<file path="config.mk">
export PLATFORM = asap7
export DESIGN_NAME = cic_interp
export DESIGN_NICKNAME = d
export VERILOG_FILES = /design/src/rtl/cic_pkg.sv /design/src/rtl/cic_interp_integrator_chain.sv /design/src/rtl/cic_interp.sv
export SDC_FILE = /design/constraint.sdc
export NUM_CORES = 2
export LEC_CHECK = 0
export BUFFER_PORTS_ARGS = -buffer_cell BUFx2_ASAP7_75t_R
export CAP_MARGIN = 20
export CORE_MARGIN = 1
export CORE_UTILIZATION = 50
export CORNER = BC
export DETAILED_ROUTE_END_ITERATION = 10
export PLACE_DENSITY = 0.68
export SLEW_MARGIN = 30
export SYNTH_ARGS = -nofsm -noshare
export SYNTH_HDL_FRONTEND = slang
export SYNTH_HIERARCHICAL = 1
export SYNTH_MINIMUM_KEEP_SIZE = 0
export SYNTH_SLANG_ARGS = --single-unit
</file>
<file path="constraint.sdc">
# times in ps, capacitances in fF
create_clock -name dspclk -period 2060 [get_ports dspclk]
set_input_delay 206 -clock dspclk [delete_from_list [all_inputs] [get_ports dspclk]]
set_output_delay 206 -clock dspclk [all_outputs]
set_load 1 [all_outputs]
</file>
<file path="src/rtl/cic_pkg.sv">
// Shared constants, source-select type and helper functions for the CIC interpolator
// and its decimating counterpart.
package cic_pkg;

  localparam int N_STAGES  = 4;
  localparam int DIN_W     = 16;
  localparam int DOUT_W    = 12;
  localparam int RATE_W    = 13;
  localparam int RMAX_LOG2 = 12;
  localparam int ACC_W     = DIN_W + N_STAGES * RMAX_LOG2 - RMAX_LOG2;
  localparam int RATE_MIN  = 4;
  localparam int RATE_MAX  = 4096;
  localparam int SHIFT_W   = 6;

  typedef enum logic [1:0] {
    SRC_HOLD,
    SRC_BYPASS,
    SRC_ZERO
  } src_e;

  function automatic int clog2(input int v);
    int r;
    r = 0;
    for (int i = 0; i <= RATE_W; i++) begin
      if ((1 << i) < v) r = i + 1;
    end
    return r;
  endfunction

  function automatic logic [SHIFT_W-1:0] calc_shift(input logic [RATE_W-1:0] r);
    return SHIFT_W'((N_STAGES - 1) * clog2(int'(r)) + (DIN_W - DOUT_W));
  endfunction

  function automatic logic [DOUT_W-1:0] sat_dout(input logic signed [ACC_W-1:0] v);
    if ((&v[ACC_W-1:DOUT_W-1]) || !(|v[ACC_W-1:DOUT_W-1])) return v[DOUT_W-1:0];
    return v[ACC_W-1] ? {1'b1, {(DOUT_W-1){1'b0}}} : {1'b0, {(DOUT_W-1){1'b1}}};
  endfunction

endpackage

</file>
<file path="src/rtl/cic_interp_integrator_chain.sv">
// Cascade of N registered accumulators; every stage advances on the shared enable
// and wraps modulo 2^ACC_W.
module cic_integrator_chain
  import cic_pkg::*;
(
  input  logic                    dspclk,
  input  logic                    reset,
  input  logic                    i_en,
  input  logic                    i_clr,
  input  logic signed [ACC_W-1:0] i_din,
  output logic signed [ACC_W-1:0] o_acc
);

  logic signed [ACC_W-1:0] r_acc [N_STAGES];

  always_ff @(posedge dspclk or posedge reset) begin
    if (reset) begin
      for (int k = 0; k < N_STAGES; k++) r_acc[k] <= '0;
    end else if (i_clr) begin
      for (int k = 0; k < N_STAGES; k++) r_acc[k] <= '0;
    end else if (i_en) begin
      r_acc[0] <= r_acc[0] + i_din;
      for (int k = 1; k < N_STAGES; k++) r_acc[k] <= r_acc[k] + r_acc[k-1];
    end
  end

  assign o_acc = r_acc[N_STAGES-1];

endmodule

</file>
<file path="src/rtl/cic_interp.sv">
// Programmable-rate CIC interpolator: one-deep input holding register, low-rate comb
// chain, zero-stuffing into the integrator chain, scaled and saturated DAC output.
module cic_interp
  import cic_pkg::*;
(
  input  logic              dspclk,
  input  logic              reset,
  input  logic              sclr,
  input  logic              rate_we,
  input  logic [RATE_W-1:0] rate,
  input  logic [DIN_W-1:0]  din,
  input  logic              nd,
  output logic              rfd,
  input  logic              out_ce,
  output logic [DOUT_W-1:0] dout,
  output logic              rdy,
  output logic              underrun
);

  logic [RATE_W-1:0]       r_reff;
  logic [SHIFT_W-1:0]      r_shift;
  logic [RMAX_LOG2-1:0]    r_phase;
  logic                    r_full;
  logic [DIN_W-1:0]        r_hold;
  logic                    r_underrun;
  logic signed [ACC_W-1:0] r_dly [N_STAGES];
  logic [DOUT_W-1:0]       r_dout;
  logic                    r_rdy;

  logic                    w_clr;
  logic                    w_consume;
  logic                    w_phase_wrap;
  logic [RATE_W-1:0]       w_rate_clamped;
  src_e                    w_src;
  logic [DIN_W-1:0]        w_x_raw;
  logic signed [ACC_W-1:0] w_cin [N_STAGES];
  logic signed [ACC_W-1:0] w_cout;
  logic signed [ACC_W-1:0] w_integ_in;
  logic signed [ACC_W-1:0] w_acc;
  logic signed [ACC_W-1:0] w_scaled;

  assign w_clr        = sclr | rate_we;
  assign w_consume    = out_ce & (r_phase == '0);
  assign w_phase_wrap = ({1'b0, r_phase} == (r_reff - RATE_W'(1)));

  always_comb begin
    w_rate_clamped = rate;
    if (rate < RATE_W'(RATE_MIN))      w_rate_clamped = RATE_W'(RATE_MIN);
    else if (rate > RATE_W'(RATE_MAX)) w_rate_clamped = RATE_W'(RATE_MAX);
  end

  // Source priority at a consume: held sample, then same-cycle bypass, else a zero.
  always_comb begin
    logic signed [ACC_W-1:0] v;
    // NOTE: every variable gets a default before any branch, so no path can infer a latch.
    w_src   = SRC_ZERO;
    w_x_raw = '0;
    if (r_full) begin
      w_src   = SRC_HOLD;
      w_x_raw = r_hold;
    end else if (nd) begin
      w_src   = SRC_BYPASS;
      w_x_raw = din;
    end
    v = {{(ACC_W-DIN_W){w_x_raw[DIN_W-1]}}, w_x_raw};
    for (int k = 0; k < N_STAGES; k++) begin
      w_cin[k] = v;
      v        = v - r_dly[k];
    end
    w_cout = v;
  end

  assign w_integ_in = w_consume ? w_cout : '0;

  // NOTE: state registers use non-blocking assignments so every flop samples pre-edge values.
  always_ff @(posedge dspclk or posedge reset) begin
    if (reset) begin
      r_reff  <= RATE_W'(RATE_MIN);
      r_shift <= calc_shift(RATE_W'(RATE_MIN));
    end else if (rate_we) begin
      r_reff  <= w_rate_clamped;
      r_shift <= calc_shift(w_rate_clamped);
    end
  end

  always_ff @(posedge dspclk or posedge reset) begin
    if (reset) begin
      r_phase    <= '0;
      r_full     <= 1'b0;
      r_hold     <= '0;
      r_underrun <= 1'b0;
    end else if (w_clr) begin
      r_phase    <= '0;
      r_full     <= 1'b0;
      r_underrun <= 1'b0;
    end else begin
      if (out_ce) r_phase <= w_phase_wrap ? '0 : r_phase + 1'b1;
      if (w_consume) begin
        if (w_src == SRC_HOLD) r_full     <= 1'b0;
        if (w_src == SRC_ZERO) r_underrun <= 1'b1;
      end else if (nd && !r_full) begin
        r_hold <= din;
        r_full <= 1'b1;
      end
    end
  end

  // NOTE: the comb delay array is reset and cleared because sclr must restart from silence.
  always_ff @(posedge dspclk or posedge reset) begin
    if (reset) begin
      for (int k = 0; k < N_STAGES; k++) r_dly[k] <= '0;
    end else if (w_clr) begin
      for (int k = 0; k < N_STAGES; k++) r_dly[k] <= '0;
    end else if (w_consume) begin
      for (int k = 0; k < N_STAGES; k++) r_dly[k] <= w_cin[k];
    end
  end

  cic_integrator_chain u_integ (
    .dspclk (dspclk),
    .reset  (reset),
    .i_en   (out_ce & ~w_clr),
    .i_clr  (w_clr),
    .i_din  (w_integ_in),
    .o_acc  (w_acc)
  );

  assign w_scaled = w_acc >>> r_shift;

  always_ff @(posedge dspclk or posedge reset) begin
    if (reset) begin
      r_dout <= '0;
      r_rdy  <= 1'b0;
    end else if (w_clr) begin
      r_dout <= '0;
      r_rdy  <= 1'b0;
    end else begin
      r_rdy <= out_ce;
      if (out_ce) r_dout <= sat_dout(w_scaled);
    end
  end

  assign rfd      = ~r_full;
  assign dout     = r_dout;
  assign rdy      = r_rdy;
  assign underrun = r_underrun;

endmodule

</file>
==> metrics.md <==
| Metric | Value |
|---|---|
| PwrDens | `4142 nW/um2` |
| Yosys cell types | `62` |
| Detail Route Antenna Nets | `0` |
| Area Growth Syn to Fin | `1.575%` |
| Hold Crit Class | `register to register` |
| Die ar. | `1822 um2` |
| TritonCTS Buffers | `27` |
| Reg clk slew, reported paths | `between 10 and 15 ps` |
| Synth area leaders | `DFFASRHQNx1 19%, XNOR2x2 7.2%, AO21x1 6.3%` |
| Slew @ Worst Pin | `~210 ps` |
| Vias in the first global route | `approximately 55k` |
| WL M3 | `9.086 mm` |
| RSZ-0062 raised after global routing | `no` |
| Top-area cell type share of the netlist area | `a little under a fifth` |
| Dpl ws | `between 500 and 600 ps` |
| Worst IR Drop VDD | `between 3 and 4 mV` |
| Hold Fails Final Rpt | `0` |
| Final Net Count | `between 7k and 8k` |
| Grt ovf | `0` |
| Vias per inst | `~8.8` |
| Seq/Total Area, Yosys | `18.64%` |
| Post-synth top area cell | `DFFASRHQNx1` |
| Hold buffer count at cts | `0` |
| Achievable Freq | `0.7128 GHz` |
| Slew Limit Fails | `0` |
| CTS Sinks | `407` |
| Skew-Pair Late Insertion Delay | `85 ps` |
| Post-synthesis register bit count | `approximately 410` |
| CP max stage cell | `FAx1` |
| Setup TNS | `0 ps` |
| # resized after CTS | `0` |
| Most common cell after layout, fill and taps aside | `AO21x1` |
| ANT cells | `0` |
| Period utilization | `68.10%` |
| Leakage Power | `545.7 nW` |
| CTS tree | `done` |
| DR iter-0 viols | `1647` |
| Initial Util | `50.32%` |
| Post-detail-place hpwl | `14.86 mm` |
| Predominant post-synthesis flop cell | `DFFASRHQNx1` |
| DRC Markers | `0` |
| GRT Overall Usage | `12.30%` |
| Final WS setup | `657.1 ps` |
| Die Y | `42.68 um` |
| Outcome | `finished, final reports clean` |
| Pin count of the biggest net entering global routing | `~120` |
| Most used cell, CP | `AO21x1` |
| Total wire length | `19.40 mm` |
| CP max FO | `19` |
| Maxcap violations | `0` |
| IO Port Bufs | `49` |
| WP data arrival | `1466 ps` |
| Register Area | `154.3 um2` |
| Setup bufs post-CTS | `0` |
| # rows | `150` |
| Total power | `0.003481 W` |
| GP Congestion | `0.6360` |
| Final setup vio count | `0` |
| Max Root-Sink Buffers | `3` |
| M4 WL | `roughly 2.3 mm` |
| Worst clock skew | `12.79 ps` |
| Die Wd | `around 43 um` |
| Routed length on M2 | `7.799 mm` |
| Drt first pass iters | `5` |
| First-pass GRT wire length | `29.60 mm` |
| Max-slew headroom | `34.70%` |
| Via Count | `approximately 64k` |
| Clock H-tree levels | `1` |
| Post-Syn Area per Cell | `0.1203 um2` |
| Routed length per instance | `2.644 um` |
| Mapped Cells | `6877` |
| Yosys warning count | `33` |
| Slowest stage delay, CP | `83 ps` |
| Mapped Area | `827.5 um2` |
| Most frequent cells in the layout | `592 x AO21x1, 559 x AND2x2, 503 x NAND2x1` |
| Req. time, crit path | `2123 ps` |
| IO Pins | `50` |
| Minimum clock period | `1403 ps` |
| Core area | `around 1600 um2` |
| Multi-input gate area | `615.6 um2` |
| # fillers | `around 8.7k` |
| Critical Path Sink Type | `register` |
| FFs w/ async S/R, synth | `100.0%` |
| Root buf cell | `BUFx8` |
| Critical path launch point type | `input port` |
| Fraction of layout cells with a size suffix above 1 | `38.47%` |
| Setup CP Type | `input port to register` |
## Yosys cell counts, types with 6 or more instances
cell type and count:
OA22x2 25, OR2x2 265, AO32x1 35, OAI22x1 33, OR3x1 237, NOR3x1 37, XNOR2x1 11, BUFx3 35
DFFASRHQNx1 407, AND3x1 408, BUFx6f 13, OA221x2 7, AO211x2 34, AO22x1 30, AO221x1 60, XOR2x2 227
OR4x1 70, BUFx4f 8, INVx1 492, AO31x2 28, OA31x2 36, AOI22x1 14, AND2x2 559, OR5x1 27
AOI221x1 19, OR3x2 6, AND5x1 31, AOI21x1 254, XNOR2x2 371, AOI211x1 50, BUFx2 398, MAJx2 232
NOR2x1 152, NAND3x1 48, AND4x1 133, OA21x2 379, OAI21x1 192, OA211x2 317, AO21x1 592, NAND2x1 504
FAx1 47
## critical path: cells and delay by family
family / cells / cell delay, ps
XOR/XNOR: 3 / 104
AND/OR/NAND/NOR: 15 / 361
AO/OA/AOI/OAI: 17 / 439
adder cells (fa/ha/maj): 6 / 231
buffers and inverters: 6 / 102
## cells by family (layout without fill, tap and decap cells)
kind of cell / Yosys count / in the layout / synth area share [%]
compound gates: 2121 / 2121 / 29.72
xor+xnor: 613 / 613 / 11.91
fa+ha+maj: 279 / 279 / 4.838
buf+inv: 957 / 637 / 6.975
flops: 407 / 407 / 18.64
other cells: 2 / 407 / 0.01057
simple gates: 2498 / 2498 / 27.91
## final timing paths
check | startpoint | slack [ps] | cells after the start | endpoint
max in group asynchronous | reset | 1665 | 5 | r_dly[38]
worst min-delay path | r_reff[12] | 41 | 1 | r_reff[12]
worst max register to register | r_full | 722 | 47 | u_integ/r_acc[206]
min in group asynchronous | reset | 139 | 2 | dout[5]
worst max-delay path | nd | 657 | 47 | u_integ/r_acc[206]
worst min register to register | r_reff[12] | 41 | 1 | r_reff[12]
## state kept, by name, summed over array words and instances (netlist names)
name,count
u_integ/r_acc,156
r_dly,137
u_integ/o_acc,52
r_hold,16
r_reff,13
dout,12
r_phase,12
r_shift,6
r_full,1
rdy,1
underrun,1
## metrics by stage
| stage | utilization [%] | hold slack (ps) | std cells | instance area (um2) |
|---|---|---|---|---|
| after floorplan | - | 38.63 | 7282 | 845.2 |
| after global placement | 50.31 | 40.16 | 7279 | 827.4 |
| after detailed placement | 50.33 | 40.09 | 7281 | 827.8 |
| after CTS | 51.01 | 40.65 | 7331 | 838.8 |
| after global routing | 51.11 | 42.13 | 7338 | 840.6 |
| final | 51.11 | 40.71 | 7338 | 840.6 |
## metal layers
metal	part of all wire, %	vias to the layer above	GRT usage [%]
M4	12	157	2.672
M7	0	-	0
M5	0.96	2	0.9166
M3	47	3896	24.07
M2	40	36470	32.27
M1	-	23830	-
M6	0.0052	0	0
## power breakdown
group	switching (W)	total [W]	internal (W)	leakage (nW)
Combinational	0.00151	0.00296	0.00145	494
Clock	0.000129	0.000264	0.000135	10.5
Sequential	0.0000395	0.000258	0.000218	41.6
## layout make-up
type	instances	area share (%)
Multi-Input combinational cell	5511	73.23
Sequential cell	407	18.36
Inverter	496	2.610
Tie cell	407	2.118
Tap cell	376	1.304
Clock buffer	33	1.112
Timing Repair Buffer	91	1.063
Clock inverter	17	0.2064
No activity file was read; power rests on OpenSTA's default activity.
